This run uses the ASAP7 PDK with modified .lib files. The gates' delay, capacitance and power values were changed, so the results differ from those of the original ASAP7. The other PDK files (.lef, .gds, wire RC) are unchanged.

$ cat config.mk
export PLATFORM = asap7
export DESIGN_NAME = seg_capture
export DESIGN_NICKNAME = d
export VERILOG_FILES = /design/src/rtl/seg_capture.sv
export SDC_FILE = /design/constraint.sdc
export NUM_CORES = 1
export LEC_CHECK = 0
export BUFFER_PORTS_ARGS = -buffer_cell BUFx4_ASAP7_75t_R
export CORE_UTILIZATION = 65
export CORNER = TC
export DETAILED_ROUTE_END_ITERATION = 10
export MAX_ROUTING_LAYER = M5
export PLACE_DENSITY = 0.94
export SETUP_SLACK_MARGIN = 15.0
export SYNTH_ARGS = -nofsm -noshare
export SYNTH_HDL_FRONTEND = slang
export SYNTH_SLANG_ARGS = --single-unit
export TC_NLDM_LIB_FILES = /design/modified/asap7sc7p5t_AO_RVT_TT_nldm_211120.lib /design/modified/asap7sc7p5t_INVBUF_RVT_TT_nldm_220122.lib /design/modified/asap7sc7p5t_OA_RVT_TT_nldm_211120.lib /design/modified/asap7sc7p5t_SIMPLE_RVT_TT_nldm_211120.lib /design/modified/asap7sc7p5t_SEQ_RVT_TT_nldm_220123.lib
export TNS_END_PERCENT = 20
$ cat constraint.sdc
# times in ps, capacitances in fF
create_clock -name clk -period 924 [get_ports clk]
set_input_delay 138.6 -clock clk [delete_from_list [all_inputs] [get_ports clk]]
set_output_delay 138.6 -clock clk [all_outputs]
set_load 5 [all_outputs]
$ cat src/rtl/seg_capture.sv
// Seven-segment display snooper: watches the multiplexed segment/digit-enable
// lines of a 4-digit display, waits for each digit to settle, decodes it to a
// hex nibble and publishes the full 16-bit frame once all four digits are seen.
module seg_capture #(
   parameter int unsigned STABLE_CYC = 4,
   parameter int unsigned TIMEOUT    = 1000
) (
   input  logic        clk,
   input  logic        rst,
   input  logic [6:0]  seg_n,
   input  logic [3:0]  an_n,
   output logic [15:0] value,
   output logic        valid,
   output logic        err
);

   typedef enum logic {StIdle, StCollect} state_t;

   // Sampling / stability tracking
   logic [10:0] s_q;
   logic [7:0]  cnt_q;

   // Frame assembly state
   state_t      state_q;
   logic [3:0]  mask_q;
   logic        ferr_q;
   logic [15:0] idle_q;
   logic [15:0] dig_q;
   logic [15:0] value_q;
   logic        valid_q;
   logic        err_q;

   // Combinational helpers
   logic [10:0] samp;
   logic        same;
   logic        stable_hit;
   logic        sel_ok;
   logic [1:0]  sel_idx;
   logic [3:0]  sel_bit;
   logic        capture;
   logic        unrec;
   logic [3:0]  nib;
   logic [3:0]  mask_new;
   logic [15:0] dig_new;

   // Active-high abcdefg pattern to {unrecognised, nibble}
   function automatic logic [4:0] decode_seg(input logic [6:0] p);
      logic [4:0] r;
      case (p)
         7'h7E:   r = 5'h00;
         7'h30:   r = 5'h01;
         7'h6D:   r = 5'h02;
         7'h79:   r = 5'h03;
         7'h33:   r = 5'h04;
         7'h5B:   r = 5'h05;
         7'h5F:   r = 5'h06;
         7'h70:   r = 5'h07;
         7'h7F:   r = 5'h08;
         7'h7B:   r = 5'h09;
         7'h77:   r = 5'h0A;
         7'h1F:   r = 5'h0B;
         7'h4E:   r = 5'h0C;
         7'h3D:   r = 5'h0D;
         7'h4F:   r = 5'h0E;
         7'h47:   r = 5'h0F;
         default: r = 5'h10;
      endcase
      return r;
   endfunction

   // Capture strobe, digit select, decode and merged digit image
   always_comb begin
      samp       = {an_n, seg_n};
      same       = (samp == s_q);
      stable_hit = same && (cnt_q == 8'(STABLE_CYC - 1));

      sel_ok  = 1'b1;
      sel_idx = 2'd0;
      case (an_n)
         4'b1110: sel_idx = 2'd0;
         4'b1101: sel_idx = 2'd1;
         4'b1011: sel_idx = 2'd2;
         4'b0111: sel_idx = 2'd3;
         default: sel_ok  = 1'b0;
      endcase
      sel_bit = 4'b0001 << sel_idx;

      {unrec, nib} = decode_seg(~seg_n);
      capture      = stable_hit && sel_ok;

      mask_new = mask_q | sel_bit;
      dig_new  = dig_q;
      dig_new[{sel_idx, 2'b00} +: 4] = nib;
   end

   // Input sampling and saturating stability counter
   always_ff @(posedge clk) begin
      if (rst) begin
         s_q   <= '1;
         cnt_q <= '0;
      end else begin
         s_q <= samp;
         if (!same) begin
            cnt_q <= '0;
         end else if (cnt_q != 8'(STABLE_CYC)) begin
            cnt_q <= cnt_q + 8'd1;
         end
      end
   end

   // Frame FSM: collect four digits in any order, publish or time out
   always_ff @(posedge clk) begin
      if (rst) begin
         state_q <= StIdle;
         mask_q  <= '0;
         ferr_q  <= 1'b0;
         idle_q  <= '0;
         dig_q   <= '0;
         value_q <= '0;
         valid_q <= 1'b0;
         err_q   <= 1'b0;
      end else begin
         valid_q <= 1'b0;
         case (state_q)
            StIdle: begin
               if (capture) begin
                  dig_q   <= dig_new;
                  mask_q  <= sel_bit;
                  ferr_q  <= unrec;
                  idle_q  <= '0;
                  state_q <= StCollect;
               end
            end
            StCollect: begin
               if (capture) begin
                  // Capture beats a coincident timeout
                  idle_q <= '0;
                  dig_q  <= dig_new;
                  if (mask_new == 4'hF) begin
                     value_q <= dig_new;
                     valid_q <= 1'b1;
                     err_q   <= ferr_q | unrec;
                     mask_q  <= '0;
                     ferr_q  <= 1'b0;
                     state_q <= StIdle;
                  end else begin
                     mask_q <= mask_new;
                     ferr_q <= ferr_q | unrec;
                  end
               end else if (idle_q == 16'(TIMEOUT)) begin
                  mask_q  <= '0;
                  ferr_q  <= 1'b0;
                  idle_q  <= '0;
                  state_q <= StIdle;
               end else begin
                  idle_q <= idle_q + 16'd1;
               end
            end
            default: state_q <= StIdle;
         endcase
      end
   end

   assign value = value_q;
   assign valid = valid_q;
   assign err   = err_q;

endmodule

$ cat asap7_excerpts/config.mk
# Some lines of asap7/config.mk
# A value set with ?= is a default, which the design's own settings replace.
export DONT_USE_CELLS          = *x1p*_ASAP7* *xp*_ASAP7*
export DONT_USE_CELLS          += SDF* ICG*
export PLACE_DENSITY ?= 0.60
export MIN_ROUTING_LAYER       ?= M2
export MIN_CLK_ROUTING_LAYER   ?= M4
export MAX_ROUTING_LAYER       ?= M7
$ cat asap7_excerpts/tech.lef
# Some lines of asap7/lef/asap7_tech_1x_201209.lef
LAYER M1
  TYPE ROUTING ;
  DIRECTION VERTICAL ;
  PITCH 0.036 ;
  WIDTH 0.018 ;
END M1
LAYER M2
  TYPE ROUTING ;
  DIRECTION HORIZONTAL ;
  WIDTH 0.018 ;
  PITCH 0.045 0.036 ;
END M2
LAYER M3
  TYPE ROUTING ;
  DIRECTION VERTICAL ;
  PITCH 0.036 ;
  WIDTH 0.018 ;
END M3
LAYER M4
  TYPE ROUTING ;
  DIRECTION HORIZONTAL ;
  PITCH 0.048 ;
  WIDTH 0.024 ;
END M4
LAYER M5
  TYPE ROUTING ;
  DIRECTION VERTICAL ;
  PITCH 0.048 ;
  WIDTH 0.024 ;
END M5
LAYER M6
  TYPE ROUTING ;
  DIRECTION HORIZONTAL ;
  PITCH 0.064 ;
  WIDTH 0.032 ;
END M6
LAYER M7
  TYPE ROUTING ;
  DIRECTION VERTICAL ;
  PITCH 0.064 ;
  WIDTH 0.032 ;
  TYPE ROUTING ;
  DIRECTION VERTICAL ;
END M7
# Some lines of asap7/lef/asap7sc7p5t_28_R_1x_220121a.lef
SITE asap7sc7p5t
  CLASS CORE ;
  SIZE 0.054 BY 0.270 ;
END asap7sc7p5t
$ cat asap7_excerpts/setRC.tcl
# Some lines of asap7/setRC.tcl
# kohm/um and fF/um, for estimates until the routed wires are extracted.
set_layer_rc -layer M2 -resistance 4.62311E-02 -capacitance 1.84542E-01
set_layer_rc -layer M3 -resistance 3.63251E-02 -capacitance 1.53955E-01
set_layer_rc -layer M4 -resistance 2.03083E-02 -capacitance 1.89434E-01
set_layer_rc -layer M5 -resistance 1.93005E-02 -capacitance 1.71593E-01
set_layer_rc -layer M6 -resistance 1.18619E-02 -capacitance 1.76146E-01
set_layer_rc -layer M7 -resistance 1.25311E-02 -capacitance 1.47030E-01
set_wire_rc -signal -resistance 3.23151E-02 -capacitance 1.73323E-01
set_wire_rc -clock -resistance 5.13971E-02 -capacitance 1.44549E-01
$ cat asap7_excerpts/modified/cells.lib
/* modified .lib: these are not the original PDK's values */
/* Excerpt of the modified library that the flow read. Cells: for some kinds of gate, the type with
   the most total area after synthesis of the first run. It also covers part of the worst setup path
   after synthesis of the first run. Delay tables are given for some arcs of that path, cut to the
   rows and columns near its slews and loads. Where several tables fit an arc's edges, the slowest
   sets its delay; tables that set no delay on this path are left out. Further tables are examples,
   with their first few index points only. Units and nominal conditions, the same in each file, are
   given once. Everything else is left out. */
/* /design/modified/asap7sc7p5t_AO_RVT_TT_nldm_211120.lib (modified) */
library (asap7sc7p5t_AO_RVT_TT_nldm_211120) {
  delay_model : table_lookup;
  capacitive_load_unit (1,ff);
  leakage_power_unit : "1pW";
  time_unit : "1ps";
  voltage_unit : "1V";
  nom_voltage : 0.7;
  lu_table_template (delay_template_7x7_x1) {
    variable_1 : input_net_transition;
    variable_2 : total_output_net_capacitance;
  }
  cell (AO21x1_ASAP7_75t_R) {
    area : 0.08748;
    leakage_power () {
      value : 205.053;
    }
    pin (Y) {
      direction : output;
      function : "(A1 * A2) + (B)";
      timing () {
        related_pin : "A1";
        timing_sense : positive_unate;
        timing_type : combinational;
        cell_rise (delay_template_7x7_x1) {
          index_1 ("5, 10, 20");
          index_2 ("0.72, 1.44, 2.88");
          values ( \
            "23.2233, 27.7815, 36.0641", \
            "24.7664, 29.3224, 37.5974", \
            "27.601, 32.1617, 40.4536" \
          );
        }
      }
    }
    pin (A1) {
      direction : input;
      capacitance : 0.594947;
      rise_capacitance : 0.594947;
      fall_capacitance : 0.585803;
    }
    pin (A2) {
      direction : input;
      capacitance : 0.609921;
      rise_capacitance : 0.609921;
      fall_capacitance : 0.609483;
    }
    pin (B) {
      direction : input;
      capacitance : 0.610689;
      rise_capacitance : 0.604026;
      fall_capacitance : 0.610689;
    }
  }
}
/* /design/modified/asap7sc7p5t_INVBUF_RVT_TT_nldm_220122.lib (modified) */
library (asap7sc7p5t_INVBUF_RVT_TT_nldm_211120) {
  lu_table_template (delay_template_7x7_x1) {
    variable_1 : input_net_transition;
    variable_2 : total_output_net_capacitance;
  }
  cell (BUFx3_ASAP7_75t_R) {
    area : 0.08748;
    leakage_power () {
      value : 437.921;
    }
    pin (Y) {
      direction : output;
      function : "A";
      timing () {
        related_pin : "A";
        timing_sense : positive_unate;
        timing_type : combinational;
        cell_fall (delay_template_7x7_x1) {
          index_1 ("5, 10, 20");
          index_2 ("2.88, 5.76, 11.52");
          values ( \
            "34.7147, 41.6307, 53.8667", \
            "37.8422, 44.7554, 57.033", \
            "44.595, 51.47, 63.436" \
          );
        }
      }
    }
    pin (A) {
      direction : input;
      capacitance : 0.560335;
      rise_capacitance : 0.560335;
      fall_capacitance : 0.560314;
    }
  }
  cell (BUFx6f_ASAP7_75t_R) {
    area : 0.1458;
    pin (Y) {
      direction : output;
      function : "A";
      timing () {
        related_pin : "A";
        timing_sense : positive_unate;
        timing_type : combinational;
        cell_fall (delay_template_7x7_x1) {
          index_1 ("10, 20, 40");
          index_2 ("5.76, 11.52");
          values ( \
            "36.6826, 43.6146", \
            "43.2012, 50.1339", \
            "54.4682, 61.6418" \
          );
        }
      }
    }
    pin (A) {
      direction : input;
      capacitance : 1.07055;
      rise_capacitance : 1.0695;
      fall_capacitance : 1.07055;
    }
  }
  cell (INVx1_ASAP7_75t_R) {
    area : 0.04374;
    leakage_power () {
      value : 130.967;
    }
    pin (Y) {
      direction : output;
      function : "!A";
      timing () {
        related_pin : "A";
        timing_sense : negative_unate;
        timing_type : combinational;
        cell_rise (delay_template_7x7_x1) {
          index_1 ("5, 10");
          index_2 ("0.72, 1.44");
          values ( \
            "11.8803, 16.927", \
            "14.9629, 19.9793" \
          );
        }
      }
    }
    pin (A) {
      direction : input;
      capacitance : 0.706718;
      rise_capacitance : 0.706718;
      fall_capacitance : 0.706398;
    }
  }
}
/* /design/modified/asap7sc7p5t_OA_RVT_TT_nldm_211120.lib (modified) */
library (asap7sc7p5t_OA_RVT_TT_nldm_211120) {
  lu_table_template (delay_template_7x7_x1) {
    variable_1 : input_net_transition;
    variable_2 : total_output_net_capacitance;
  }
  cell (OA211x2_ASAP7_75t_R) {
    area : 0.11664;
    leakage_power () {
      value : 339.074;
    }
    pin (Y) {
      direction : output;
      function : "(A1 * B * C) + (A2 * B * C)";
      timing () {
        related_pin : "B";
        timing_sense : positive_unate;
        timing_type : combinational;
        when : "(A1 * !A2 * C)";
        cell_rise (delay_template_7x7_x1) {
          index_1 ("20, 40");
          index_2 ("1.44, 2.88");
          values ( \
            "46.7436, 53.0778", \
            "53.9711, 60.1885" \
          );
        }
      }
    }
    pin (A1) {
      direction : input;
      capacitance : 0.458806;
      rise_capacitance : 0.454136;
      fall_capacitance : 0.458806;
    }
    pin (A2) {
      direction : input;
      capacitance : 0.485894;
      rise_capacitance : 0.485652;
      fall_capacitance : 0.485894;
    }
    pin (B) {
      direction : input;
      capacitance : 0.370183;
      rise_capacitance : 0.370183;
      fall_capacitance : 0.364296;
    }
    pin (C) {
      direction : input;
      capacitance : 0.380187;
      rise_capacitance : 0.380187;
      fall_capacitance : 0.372105;
    }
  }
}
/* /design/modified/asap7sc7p5t_SIMPLE_RVT_TT_nldm_211120.lib (modified) */
library (asap7sc7p5t_SIMPLE_RVT_TT_nldm_211120) {
  lu_table_template (delay_template_7x7_x1) {
    variable_1 : input_net_transition;
    variable_2 : total_output_net_capacitance;
  }
  power_lut_template (power_template_7x7_x1) {
    variable_1 : input_transition_time;
    variable_2 : total_output_net_capacitance;
  }
  cell (AND3x1_ASAP7_75t_R) {
    area : 0.08748;
    leakage_power () {
      value : 143.079;
    }
    pin (Y) {
      direction : output;
      function : "(A * B * C)";
      timing () {
        related_pin : "A";
        timing_sense : positive_unate;
        timing_type : combinational;
        cell_rise (delay_template_7x7_x1) {
          index_1 ("5, 10");
          index_2 ("0.72, 1.44");
          values ( \
            "22.3413, 26.1993", \
            "23.663, 27.5693" \
          );
        }
      }
    }
    pin (A) {
      direction : input;
      capacitance : 0.648731;
      rise_capacitance : 0.648012;
      fall_capacitance : 0.648731;
    }
    pin (B) {
      direction : input;
      capacitance : 0.608317;
      rise_capacitance : 0.608317;
      fall_capacitance : 0.595211;
    }
    pin (C) {
      direction : input;
      capacitance : 0.607519;
      rise_capacitance : 0.607519;
      fall_capacitance : 0.593205;
    }
  }
  cell (NAND2x1_ASAP7_75t_R) {
    area : 0.08748;
    leakage_power () {
      value : 209.842;
    }
    pin (Y) {
      direction : output;
      function : "(!A) + (!B)";
      timing () {
        related_pin : "B";
        timing_sense : negative_unate;
        timing_type : combinational;
        cell_rise (delay_template_7x7_x1) {
          index_1 ("20, 40");
          index_2 ("0.72, 1.44");
          values ( \
            "18.8979, 23.8275", \
            "25.2418, 31.9675" \
          );
        }
      }
      internal_power () {
        related_pin : "B";
        rise_power (power_template_7x7_x1) {
          index_1 ("5, 10");
          index_2 ("0.72, 1.44");
          values ( \
            "0.126032, 0.131045", \
            "0.121074, 0.125002" \
          );
        }
      }
    }
    pin (A) {
      direction : input;
      capacitance : 0.831754;
      rise_capacitance : 0.831754;
      fall_capacitance : 0.801336;
    }
    pin (B) {
      direction : input;
      capacitance : 0.831878;
      rise_capacitance : 0.830628;
      fall_capacitance : 0.831878;
    }
  }
  cell (NOR2x1_ASAP7_75t_R) {
    area : 0.08748;
    leakage_power () {
      value : 209.26;
    }
    pin (Y) {
      direction : output;
      function : "(!A * !B)";
      timing () {
        related_pin : "A";
        timing_sense : negative_unate;
        timing_type : combinational;
        cell_rise (delay_template_7x7_x1) {
          index_1 ("5, 10, 20");
          index_2 ("0.72, 1.44");
          values ( \
            "11.1104, 14.469", \
            "12.9104, 16.2955", \
            "15.7682, 19.535" \
          );
        }
      }
    }
    pin (A) {
      direction : input;
      capacitance : 1.01137;
      rise_capacitance : 0.97338;
      fall_capacitance : 1.01137;
    }
    pin (B) {
      direction : input;
      capacitance : 1.02735;
      rise_capacitance : 1.02735;
      fall_capacitance : 1.02486;
    }
  }
  cell (OR2x2_ASAP7_75t_R) {
    area : 0.08748;
    leakage_power () {
      value : 183.227;
    }
    pin (Y) {
      direction : output;
      function : "(A) + (B)";
      internal_power () {
        related_pin : "B";
        rise_power (power_template_7x7_x1) {
          index_1 ("5, 10");
          index_2 ("1.44, 2.88");
          values ( \
            "0.190051, 0.199742", \
            "0.185732, 0.19535" \
          );
        }
      }
    }
    pin (A) {
      direction : input;
      capacitance : 0.445911;
      rise_capacitance : 0.436003;
      fall_capacitance : 0.445911;
    }
    pin (B) {
      direction : input;
      capacitance : 0.458272;
      rise_capacitance : 0.458272;
      fall_capacitance : 0.457212;
    }
  }
  cell (OR3x1_ASAP7_75t_R) {
    area : 0.08748;
    pin (Y) {
      direction : output;
      function : "(A) + (B) + (C)";
      timing () {
        related_pin : "A";
        timing_sense : positive_unate;
        timing_type : combinational;
        cell_fall (delay_template_7x7_x1) {
          index_1 ("20, 40");
          index_2 ("0.72, 1.44");
          values ( \
            "38.2561, 42.8833", \
            "45.3152, 50.0471" \
          );
        }
      }
    }
    pin (A) {
      direction : input;
      capacitance : 0.520528;
      rise_capacitance : 0.520528;
      fall_capacitance : 0.518683;
    }
    pin (B) {
      direction : input;
      capacitance : 0.486695;
      rise_capacitance : 0.476734;
      fall_capacitance : 0.486695;
    }
    pin (C) {
      direction : input;
      capacitance : 0.486946;
      rise_capacitance : 0.476056;
      fall_capacitance : 0.486946;
    }
  }
  cell (OR5x1_ASAP7_75t_R) {
    area : 0.11664;
    pin (Y) {
      direction : output;
      function : "(A) + (B) + (C) + (D) + (E)";
      timing () {
        related_pin : "D";
        timing_sense : positive_unate;
        timing_type : combinational;
        cell_fall (delay_template_7x7_x1) {
          index_1 ("20, 40");
          index_2 ("1.44, 2.88, 5.76");
          values ( \
            "67.5607, 76.9504, 92.2473", \
            "72.1563, 81.5185, 96.8172" \
          );
        }
      }
    }
    pin (A) {
      direction : input;
      capacitance : 0.454662;
      rise_capacitance : 0.454662;
      fall_capacitance : 0.453461;
    }
    pin (B) {
      direction : input;
      capacitance : 0.413307;
      rise_capacitance : 0.403177;
      fall_capacitance : 0.413307;
    }
    pin (C) {
      direction : input;
      capacitance : 0.411845;
      rise_capacitance : 0.401425;
      fall_capacitance : 0.411845;
    }
    pin (D) {
      direction : input;
      capacitance : 0.4124;
      rise_capacitance : 0.402196;
      fall_capacitance : 0.4124;
    }
    pin (E) {
      direction : input;
      capacitance : 0.445231;
      rise_capacitance : 0.434288;
      fall_capacitance : 0.445231;
    }
  }
  cell (XNOR2x1_ASAP7_75t_R) {
    area : 0.17496;
    pin (Y) {
      direction : output;
      function : "(A * B) + (!A * !B)";
      timing () {
        related_pin : "B";
        timing_sense : positive_unate;
        timing_type : combinational;
        when : "A";
        cell_fall (delay_template_7x7_x1) {
          index_1 ("40, 80");
          index_2 ("0.72, 1.44");
          values ( \
            "35.3348, 38.3967", \
            "45.2741, 48.4423" \
          );
        }
      }
    }
    pin (A) {
      direction : input;
      capacitance : 1.54995;
      rise_capacitance : 1.51609;
      fall_capacitance : 1.54995;
    }
    pin (B) {
      direction : input;
      capacitance : 1.54668;
      rise_capacitance : 1.53555;
      fall_capacitance : 1.54668;
    }
  }
  cell (XNOR2x2_ASAP7_75t_R) {
    area : 0.16038;
    leakage_power () {
      value : 326.421;
    }
    pin (Y) {
      direction : output;
      function : "(A * B) + (!A * !B)";
    }
    pin (A) {
      direction : input;
      capacitance : 0.992108;
      rise_capacitance : 0.987761;
      fall_capacitance : 0.992108;
    }
    pin (B) {
      direction : input;
      capacitance : 0.959155;
      rise_capacitance : 0.959155;
      fall_capacitance : 0.852485;
    }
  }
}
/* /design/modified/asap7sc7p5t_SEQ_RVT_TT_nldm_220123.lib (modified) */
library (asap7sc7p5t_SEQ_RVT_TT_nldm_220123) {
  lu_table_template (delay_template_7x7) {
    variable_1 : input_net_transition;
    variable_2 : total_output_net_capacitance;
  }
  power_lut_template (passive_power_template_7x1) {
    variable_1 : input_transition_time;
  }
  cell (DFFHQNx1_ASAP7_75t_R) {
    area : 0.2916;
    leakage_power () {
      value : 273.387;
    }
    pin (QN) {
      direction : output;
      function : "IQN";
      timing () {
        related_pin : "CLK";
        timing_sense : non_unate;
        timing_type : rising_edge;
        cell_rise (delay_template_7x7) {
          index_1 ("5, 10, 20");
          index_2 ("0.72, 1.44");
          values ( \
            "63.7644, 70.3916", \
            "66.1114, 72.746", \
            "70.5427, 77.1792" \
          );
        }
      }
    }
    pin (CLK) {
      direction : input;
      capacitance : 0.569683;
      rise_capacitance : 0.56936;
      fall_capacitance : 0.569683;
      internal_power () {
        when : "(!D * !QN)";
        fall_power (passive_power_template_7x1) {
          index_1 ("5, 10");
          values ( \
            "0.482023, 0.47914" \
          );
        }
      }
    }
    pin (D) {
      direction : input;
      capacitance : 0.670586;
      rise_capacitance : 0.670586;
      fall_capacitance : 0.666847;
    }
    ff (IQN,IQNN) {
      clocked_on : "CLK";
      next_state : "!D";
    }
  }
}
(results with the modified .lib)
# Cells and area after synthesis of the first run, for the excerpt's cell types
synth_cells_by_type:
  columns: ["lib_cell", "n", "area_um2"]
  rows:
  - ["DFFHQNx1", 75, 21.870]
  - ["NAND2x1", 41, 3.587]
  - ["OR2x2", 38, 3.324]
  - ["AO21x1", 33, 2.887]
  - ["OA211x2", 22, 2.566]
  - ["INVx1", 53, 2.318]
  - ["BUFx3", 21, 1.837]
  - ["AND3x1", 20, 1.750]
  - ["OR3x1", 16, 1.400]
  - ["XNOR2x2", 8, 1.283]
  - ["BUFx6f", 6, 0.875]
  - ["NOR2x1", 9, 0.787]
  - ["OR5x1", 6, 0.700]
  - ["XNOR2x1", 1, 0.175]
  - ["other types (19)", 122, 13.647]
  - ["all cells", 471, 59.005]

# Worst setup path after synthesis of the first run, arc by arc
# Ideal clock, no wire load.
synth_launch:
  path_type: "in2reg"
  input_arrival_ps: 138.6
synth_path_arcs:
  columns: ["lib_cell", "pins", "edge_in_out", "input_transition_ps", "fanout", "output_load_fF", "cell_delay_ps"]
  rows:
  - ["BUFx3", "A to Y", "fall to fall", 0.0, 9, 7.78, 42.8]
  - ["XNOR2x1", "B to Y", "fall to fall", 40.2, 1, 0.52, 34.5]
  - ["OR4x1", "A to Y", "fall to fall", 18.5, 2, 1.74, 51.6]
  - ["OR5x1", "D to Y", "fall to fall", 27.3, 2, 1.59, 70.2]
  - ["BUFx6f", "A to Y", "fall to fall", 29.2, 10, 6.84, 49.7]
  - ["OR3x1", "A to Y", "fall to fall", 23.9, 1, 0.56, 38.6]
  - ["BUFx3", "A to Y", "fall to fall", 15.4, 8, 5.27, 47.2]
  - ["NAND2x1", "B to Y", "fall to rise", 30.3, 1, 0.37, 19.3]
  - ["OA211x2", "B to Y", "rise to rise", 24.4, 1, 0.56, 44.5]
  - ["BUFx3", "A to Y", "rise to rise", 17.3, 1, 0.67, 33.6]
synth_capture:
  arrival_ps: 570.6
  required_ps: 896.2
  setup_slack_ps: 325.6

(results with the modified .lib)
==> results of run 1 <==
-- synth_stat cells (9+ instances only) --
cell type / count / share of area [%]
AND2x2: 11 / 1.6
AND3x1: 20 / 3.0
NOR2x1: 9 / 1.3
AO21x1: 33 / 4.9
BUFx3: 21 / 3.1
BUFx2: 20 / 2.5
INVx1: 53 / 3.9
AO32x1: 19 / 3.8
AND4x1: 16 / 2.8
OA21x2: 10 / 1.7
OR3x1: 16 / 2.4
NAND2x1: 41 / 6.1
OR2x2: 38 / 5.6
DFFHQNx1: 75 / 37
OA211x2: 22 / 4.3
-- kinds of logic (layout without fill, tap and decap cells) --
kind of cell,count (synthesis),in the layout,synth area share [%]
AO/OA/AOI/OAI,107,107,20.6
XOR/XNOR,12,12,3.29
buffers and inverters,100,99,11.0
flip-flops,75,75,37.1
AND/OR/NAND/NOR,177,177,28.0
-- layout make-up --
type                    instances  area (um^2)
clock buffers                  12         1.65
clock inverters                 4        0.365
fillers                       412         24.9
inverters                      53         2.32
multi-input cells             296         30.6
flip-flops and latches         75         21.9
well taps                      68         1.98
repair buffers                 30         3.06
-- power breakdown --
| part | switching, W | total, W | internal, W |
|---|---|---|---|
| clock | 0.0000406 | 0.0000678 | 0.0000271 |
| sequential | 0.000000363 | 0.0000810 | 0.0000806 |
| combinational | 0.00000805 | 0.0000140 | 0.00000592 |
-- layer usage --
layer  up-vias  global-route usage (%)  part of all wire [%]
M7           -                       -                     0
M6           0                       -                     0
M5           0                    2.69                   2.4
M4          31                    2.27                   6.9
M3         198                    19.0                    53
M2        2162                    19.6                    38
M1        1613                       -                     -
-- how the worst min path moves through the flow --
stage                     cells past startpoint  slack (ps)        to
final                                         2          57    s_q[0]
after global routing                          2          45    s_q[0]
after CTS                                     2          54    s_q[0]
after detailed placement                      2          92  cnt_q[5]
after global placement                        2          91  cnt_q[6]
after floorplan                               2          88  cnt_q[5]
-- stage by stage --
stage / hold slack [ps] / util, % / power [W]
detailed placement: 92.5 / 69.0 / 0.0000982
floorplan: 88.5 / - / 0.0000969
global placement: 91.3 / 69.0 / 0.0000979
global route: 44.9 / 71.3 / 0.000167
finish: 57.3 / 71.3 / 0.000163
CTS: 54.1 / 71.3 / 0.000163
-- worst max-delay path: cells and delay by family (launching register included) --
family          cells  cell delay (ps)
simple gates        2              166
flops               1               95
compound gates      4              252
-- state kept, by name, summed over array words and instances (netlist names) --
| register | flops |
|---|---|
| s_q | 11 |
| ferr_q | 1 |
| mask_q | 4 |
| state_q | 1 |
| value | 16 |
| valid | 1 |
| dig_q | 16 |
| err | 1 |
| cnt_q | 8 |
| idle_q | 16 |
==> flow_summary_export.csv, run 1 <==
group,metric,value,unit
clock_tree,path_clk_slew,79,ps
critical_path,crit_path_cell_trace,"AO22x1 > OR4x1 > OR5x1 > OA211x2 > AO21x1 > AO21x1",
synth,ys_ff_latch,75,
run_status,status,"finished, final reports clean",
pwr,leakage,97.0,nW
critical_path,rr_worst_depth,6,
synth,synthCells,471,
grt,grt_use_total,11.7,%
grt,grt_pass1_wl,1.62,mm
floorplanning,boundaryPins,31,
critical_path,worst-path-max-fanout,22,
layout,design_area,61.9,um^2
hold_path,hp-class,"input pin to register",
timing,hold_viol_final,0,
placed_design,dp_hpwl,696,um
timing,grt_setup_unrepaired,"no",
placed_design,port_buffers,30,
critical_path,startpoint_type,"register",
floorplanning,die-height,11.5,um
layout,drive_above_1_share,30.6,%
clock_tree,cts-root-buf,"BUFx2",
timing,relSlewSlack,38.5,%
drt,via_count,4004,
clock_tree,htreeDepth,3,
drt,drtAntennaViolNets,0,
layout,area_growth,4.89,%
critical_path,worstReg2RegEnd,"idle_q[7]",
layout,layout_commonest_cell,"DFFHQNx1",
timing,worst_slack,414,ps
clock_tree,clkLatencyLatePin,132,ps
clock_tree,cts_buffers,9,
grt,grt_max_degree,23,
floorplanning,core,86.8,um^2
critical_path,timing.rr.start,"s_q[2]",
layout,mostFrequentLayoutCells,"DFFHQNx1 (75), INVx1 (53), NAND2x1 (41), OR2x2 (38), AO21x1 (33)",
timing,finalMaxSlewViolations,0,
run,cap_violations,0,
timing,skew,13.5,ps
drt,drt-initial-drc-count,106,
drt,drc_errors,0,
critical_path,crit_start,"s_q[2]",
timing,finalSetupViolations,0,
critical_path,worstPathArrival,648,ps
floorplanning,initial_utilization,68.0,%
critical_path,rrSetupSlack,414,ps
placed_design,gp_congestion,0.560,
drt,wire_per_inst,1.82,um
floorplanning,fp-row-count,34,
pwr,p_per_area,2630,mW/mm^2
pwr,ir_drop,1.04,mV
clock_tree,cts_resized,0,
critical_path,max_stage_delay,119,ps
floorplanning,die_x,11.5,um
critical_path,cp.required,1062,ps
placed_design,place_area,59.9,um^2
grt,grt-ovfl-total,0,
placed_design,dp_slack,293,ps
floorplanning,die_area,133,um^2
synth,synth.distinct_cells,33,
placed_design,placedCellCount,522,
layout,nets,478,
critical_path,cp_common_cell,"AO21x1",
hold_path,hp-start,"seg_n[0]",
clock_tree,cts_post_setup_buffers_inserted,0,
layout,diodes,0,
drt,wl_m3,515,um
drt,wl_m2,370,um
synth,yosys_warnings,1,
critical_path,worstSetupEndpoint,"idle_q[7]",
synth,syn-num-nets,484,
layout,final_cell_count_no_fill,538,
timing,max_freq,1960,MHz
clock_tree,cts_hold_buf,0,
drt,wl,977,um
clock_tree,cts_tree,"built",
critical_path,criticalPathCategory,"register to register",
grt,first_global_vias,3786,
clock_tree,clock-sinks,75,
timing,tightest_slew,197,ps
synth,synthesis.area,59.0,um^2
clock_tree,cts_max_path_buffers,2,
drt,vias_per_cell,7.44,
critical_path,setup.worst_path.end_class,"register",
drt,drtPass1Iterations,4,
timing,period_share,55.2,%
timing,fin_tns_setup,0,ps
timing,min_period,510,ps
synth,synth_flop_cell,"DFFHQNx1",
drt,m4_length,67,um
critical_path,slowest_stage,"OA211x2",
synth,synthArstFlopShare,0,%
synth,seq_area_frac_synth,37.1,%
synth,synth.avg_cell_area,0.125,um^2
No activity file was read; power rests on OpenSTA's default activity.
==> run 2, diff against run 1 <==
--- a/config.mk
+++ b/config.mk
@@ -6,11 +6,11 @@
 export NUM_CORES = 1
 export LEC_CHECK = 0
 export BUFFER_PORTS_ARGS = -buffer_cell BUFx4_ASAP7_75t_R
-export CORE_UTILIZATION = 65
+export CORE_UTILIZATION = 55
 export CORNER = TC
 export DETAILED_ROUTE_END_ITERATION = 10
 export MAX_ROUTING_LAYER = M5
-export PLACE_DENSITY = 0.94
+export PLACE_DENSITY = 0.85
 export SETUP_SLACK_MARGIN = 15.0
 export SYNTH_ARGS = -nofsm -noshare
 export SYNTH_HDL_FRONTEND = slang
==> constraint.sdc (replaced) <==
# times in ps, capacitances in fF
create_clock -name clk -period 465 [get_ports clk]
set_input_delay 69.75 -clock clk [delete_from_list [all_inputs] [get_ports clk]]
set_output_delay 69.75 -clock clk [all_outputs]
set_load 5 [all_outputs]
(results with the modified .lib)
==> flow_summary_export.csv, run 2 (synthesis results as in run 1) <==
group,metric,value,unit
grt,grt_pass1_wl,1.71,mm
placed_design,gp_congestion,0.613,
clock_tree,cts-root-buf,"BUFx2",
drt,wl,1.03,mm
timing,relSlewSlack,61.3,%
layout,multi_input_area,30.8,um^2
clock_tree,cts_max_path_buffers,2,
drt,drtPass1Iterations,4,
critical_path,rr_worst_depth,7,
drt,highest_layer,"M5",
hold_path,hp-class,"input pin to register",
drt,drt-initial-drc-count,126,
layout,final_cell_count_no_fill,585,
pwr,p_per_area,5030,mW/mm^2
floorplanning,core,106,um^2
drt,wire_per_inst,1.75,um
timing,hold_ws,15.8,ps
drt,via_count,4205,
clock_tree,cts_buffers,9,
timing,max_freq,2080,MHz
timing,worst_slack,-15.5,ps
layout,nets,517,
clock_tree,clkLatencyLatePin,133,ps
drt,drtAntennaViolNets,0,
run,cap_violations,0,
clock_tree,cts_tree,"built",
grt,grt-ovfl-total,0,
layout,area_growth,11.7,%
run_status,status,"finished with violations",
pwr,totalPowerFinal,0.000331,W
timing,period_share,103,%
timing,finalSetupViolations,14,
timing,finalMaxSlewViolations,0,
critical_path,worstReg2RegEnd,"mask_q[1]",
critical_path,criticalPathCategory,"register to register",
drt,wl_m2,394,um
floorplanning,die-height,12.4,um
critical_path,worst-path-max-fanout,5,
grt,grt_max_degree,23,
hold_path,holdPathEnd,"s_q[2]",
drt,drc_errors,0,
clock_tree,clock-sinks,75,
drt,m4_length,76,um
placed_design,place_area,63.3,um^2
timing,grt_setup_unrepaired,"yes",
run_status,violations,"setup timing",
timing,min_period,480,ps
floorplanning,initial_utilization,55.8,%
critical_path,crit_path_cell_trace,"XNOR2x2 > OR4x1 > OR5x2 > BUFx6f > OA22x2 > OA21x2 > AOI211x1",
drt,vias_per_cell,7.19,
critical_path,slowest_stage,"DFFHQNx1",
floorplanning,fp-row-count,38,
critical_path,timing.rr.start,"s_q[5]",
critical_path,startpoint_type,"register",
timing,hold_viol_final,0,
grt,grt_use_total,11.1,%
placed_design,placedCellCount,564,
hold_path,hp-start,"seg_n[2]",
critical_path,rrSetupSlack,-15,ps
timing,tightest_slew,124,ps
floorplanning,die_x,12.4,um
critical_path,cp.required,572,ps
layout,diodes,0,
floorplanning,die_area,153,um^2
critical_path,setup.worst_path.end_class,"register",
layout,design_area,65.9,um^2
critical_path,max_stage_delay,92,ps
grt,first_global_vias,3978,
critical_path,cp_top_family,"simple AND/OR/NAND/NOR gates",
layout,nFillCells,503,
layout,mostFrequentLayoutCells,"DFFHQNx1 (75), INVx1 (53), NAND2x1 (41), OR2x2 (38), AO21x1 (33)",
clock_tree,path_clk_slew,79,ps
placed_design,port_buffers,30,
critical_path,path_buf_inv,1,
layout,layout_commonest_cell,"DFFHQNx1",
pwr,leakage,110,nW
floorplanning,boundaryPins,31,
pwr,ir_drop,2.38,mV
layout,post-route-util,62.3,%
critical_path,worstPathArrival,588,ps
drt,wl_m3,516,um
layout,regArea,21.9,um^2
clock_tree,htreeDepth,3,
timing,skew,12.4,ps
hold_path,min_path_cells,3,
layout,drive_above_1_share,36.3,%
placed_design,dp_hpwl,765,um
-- run 2: changes by cell type in the layout (fill, tap and decap cells not counted) --
cell / before / now
BUFx10: 0 / 1
BUFx2: 9 / 13
BUFx3: 0 / 30
BUFx5: 1 / 2
BUFx6f: 0 / 4
INVx4: 1 / 0
INVx5: 2 / 1
OR3x1: 16 / 14
OR3x2: 0 / 2
OR5x2: 0 / 1
-- run 2: metrics by stage --
stage                     setup WS (ps)  setup TNS, ps
final                             -15.5          -95.4
after global routing              -21.2           -134
after CTS                         -10.2          -29.5
after detailed placement          -56.1          -2167
after global placement            -50.0          -1957
after floorplan                   -50.7          -1145
-- run 2: worst register-to-register path: stages (launching register included) --
cell and delay, ps:
DFFHQNx1 92, XNOR2x2 47, OR4x1 59, OR5x2 83, BUFx6f 52, OA22x2 51, OA21x2 47, AOI211x1 24
-- run 2: routing by layer --
layer  vias to the layer above  global-route usage [%]
M1                        1695                       -
M2                        2269                    18.8
M3                         202                    17.0
M4                          39                    2.49
M5                           0                    3.31
M6                           0                       -
M7                           -                       -
-- run 2: what timing repair did --
item / CTS / global route
hold buffers: 4 / 0
pin swaps: 16 / 5
gates resized for setup: 1 / 2
hold endpoints to repair: 8 / 0
cloned: 1 / 0
setup endpoints to repair: 51 / 30
setup buffers: 0 / 0
-- run 2: how the worst max path moves through the flow --
stage | cells past startpoint | slack (ps) | to | startpoint
final | 7 | -15 | mask_q[1] | s_q[5]
after global routing | 7 | -21 | mask_q[2] | s_q[2]
after floorplan | 10 | -51 | dig_q[11] | an_n[2]
after detailed placement | 9 | -56 | dig_q[2] | an_n[2]
after CTS | 7 | -10 | mask_q[1] | s_q[5]
after global placement | 9 | -50 | dig_q[0] | an_n[2]
-- run 2: power breakdown --
group,internal (W),total [W],switching (W)
Combinational,0.0000146,0.0000322,0.0000175
Clock,0.0000616,0.000138,0.0000767
Sequential,0.000160,0.000161,0.000000727
Total,0.000236,0.000331,0.0000949
-- run 2: cell type report --
class                           count  area share (%)
Sequential cell                    75            33.2
Tap cell                           76            3.36
Inverter                           53            3.52
Multi-Input combinational cell    297            46.7
Clock inverter                      2           0.265
Timing Repair Buffer               68            9.95
Clock buffer                       14            2.99
==> run 3, diff against run 2 <==
--- a/config.mk
+++ b/config.mk
@@ -6,11 +6,11 @@
 export NUM_CORES = 1
 export LEC_CHECK = 0
 export BUFFER_PORTS_ARGS = -buffer_cell BUFx4_ASAP7_75t_R
-export CORE_UTILIZATION = 55
+export CORE_UTILIZATION = 35
 export CORNER = TC
 export DETAILED_ROUTE_END_ITERATION = 10
 export MAX_ROUTING_LAYER = M5
-export PLACE_DENSITY = 0.85
+export PLACE_DENSITY = 0.62
 export SETUP_SLACK_MARGIN = 15.0
 export SYNTH_ARGS = -nofsm -noshare
 export SYNTH_HDL_FRONTEND = slang
(results with the modified .lib)
==> flow_summary_export.csv, run 3 (synthesis results as in run 1) <==
group,metric,value,unit
critical_path,crit_path_cell_trace,"AO22x1 > OR4x1 > OR5x2 > OR3x2 > NAND2x1 > OA211x2",
drt,wire_per_inst,1.88,um
timing,relSlewSlack,67.7,%
layout,layout_commonest_cell,"DFFHQNx1",
critical_path,setup.worst_path.end_class,"register",
floorplanning,die-height,15.0,um
drt,wl_m3,541,um
critical_path,worstPathArrival,552,ps
timing,grt_setup_unrepaired,"yes",
floorplanning,initial_utilization,36.0,%
grt,m2_usage,14.8,%
pwr,ir_drop,1.69,mV
timing,finalMaxSlewViolations,0,
critical_path,worst-path-max-fanout,8,
hold_path,hp-class,"input pin to register",
grt,grtUsagem3,12.0,%
placed_design,port_buffers,30,
grt,grt_max_degree,20,
timing,finalSetupViolations,0,
floorplanning,fp-row-count,47,
critical_path,timing.rr.start,"s_q[2]",
drt,wl_m2,495,um
layout,nFillCells,779,
floorplanning,core,164,um^2
critical_path,slowest_stage,"DFFHQNx1",
clock_tree,cts-root-buf,"BUFx4",
drt,drt-initial-drc-count,79,
drt,m4_length,74,um
drt,drtAntennaViolNets,0,
placed_design,gp_congestion,0.576,
pwr,p_per_area,4750,mW/mm^2
drt,via_count,4132,
critical_path,startpoint_type,"register",
critical_path,crit_start,"s_q[2]",
clock_tree,cts_tree,"built",
layout,design_area,66.8,um^2
layout,mostFrequentLayoutCells,"DFFHQNx1 (75), INVx1 (53), NAND2x1 (41), BUFx4 (39), OR2x2 (38)",
timing,worst_slack,17.8,ps
clock_tree,clock-sinks,75,
critical_path,max_stage_delay,87,ps
grt,first_global_vias,3955,
timing,skew,7.89,ps
floorplanning,die_x,15.0,um
pwr,leakage,112,nW
critical_path,path_buf_inv,0,
timing,hold_viol_final,0,
grt,grt_pass1_wl,1.82,mm
critical_path,criticalPathCategory,"register to register",
floorplanning,die_area,225,um^2
layout,regArea,21.9,um^2
grt,grt_use_total,8.14,%
run_status,status,"finished, final reports clean",
layout,multi_input_area,31.2,um^2
timing,tightest_slew,103,ps
clock_tree,cts_max_path_buffers,2,
drt,vias_per_cell,6.82,
timing,period_share,96.2,%
grt,busiest_layer,"M2",
placed_design,place_area,64.0,um^2
hold_path,hp-start,"rst",
drt,wl,1.14,mm
clock_tree,cts_buffers,9,
drt,drtPass1Iterations,4,
clock_tree,path_clk_slew,45,ps
layout,drive_above_1_share,37.1,%
floorplanning,boundaryPins,31,
run,cap_violations,0,
critical_path,cp_top_family,"simple AND/OR/NAND/NOR gates",
timing,max_freq,2240,MHz
layout,diodes,0,
clock_tree,clkLatencyLatePin,127,ps
critical_path,cp.required,570,ps
timing,hold_ws,24.0,ps
clock_tree,htreeDepth,3,
placed_design,dp_hpwl,784,um
grt,grt-ovfl-total,0,
layout,nets,522,
placed_design,dp_slack,-60.2,ps
drt,drc_errors,0,
grt,use_m4,1.49,%
timing,min_period,447,ps
layout,area_growth,13.2,%
## run 3: path summary, 6_finish.rpt
check | end | slack, ps | cells after the start
setup reg to reg | dig_q[7] | 18 | 6
hold reg to reg | cnt_q[5] | 91 | 2
setup / recovery | dig_q[7] | 18 | 6
hold / removal | cnt_q[1] | 24 | 3
## run 3: metrics by stage
stage | power (W) | utilization (%) | std cells | setup TNS (ps)
final | 0.000317 | 40.8 | 606 | 0
after global routing | 0.000327 | 40.8 | 606 | 0
after CTS | 0.000319 | 40.7 | 605 | 0
after detailed placement | 0.000199 | 39.1 | 584 | -2159
after global placement | 0.000199 | 39.1 | 584 | -1910
after floorplan | 0.000193 | - | 471 | -1145
## run 3: metal layers
metal | up-vias | share of wire (%)
M3 | 180 | 47
M4 | 26 | 6.5
M5 | 0 | 2.5
M7 | - | 0
M2 | 2214 | 43
M6 | 0 | 0
M1 | 1712 | -
## run 3: worst min-delay path: stages
cell	delay, ps
BUFx4	42
INVx1	40
AND3x1	26
## run 3: timing repair
action | in CTS | in global routing
resized for setup | 6 | 2
setup endpoints to repair | 45 | 46
pin swaps | 3 | 7
hold buffers | 3 | 0
cloned | 4 | 0
endpoints found under the hold margin | 3 | 0
setup buffers | 0 | 1
## run 3: final cells by class
class                           count  share of cell area, %
Multi-Input combinational cell    300                   46.7
Sequential cell                    75                   32.8
Timing Repair Buffer               70                   10.2
Tap cell                           94                   4.10
Inverter                           53                   3.47
Clock buffer                       12                   2.51
Clock inverter                      2                  0.218
## run 3: where the power goes
part / total [W] / internal (W) / leakage (nW) / switching, W
registers: 0.000160 / 0.000159 / 19.6 / 0.000000739
clock network: 0.000124 / 0.0000523 / 5.21 / 0.0000722
logic: 0.0000325 / 0.0000147 / 86.8 / 0.0000177
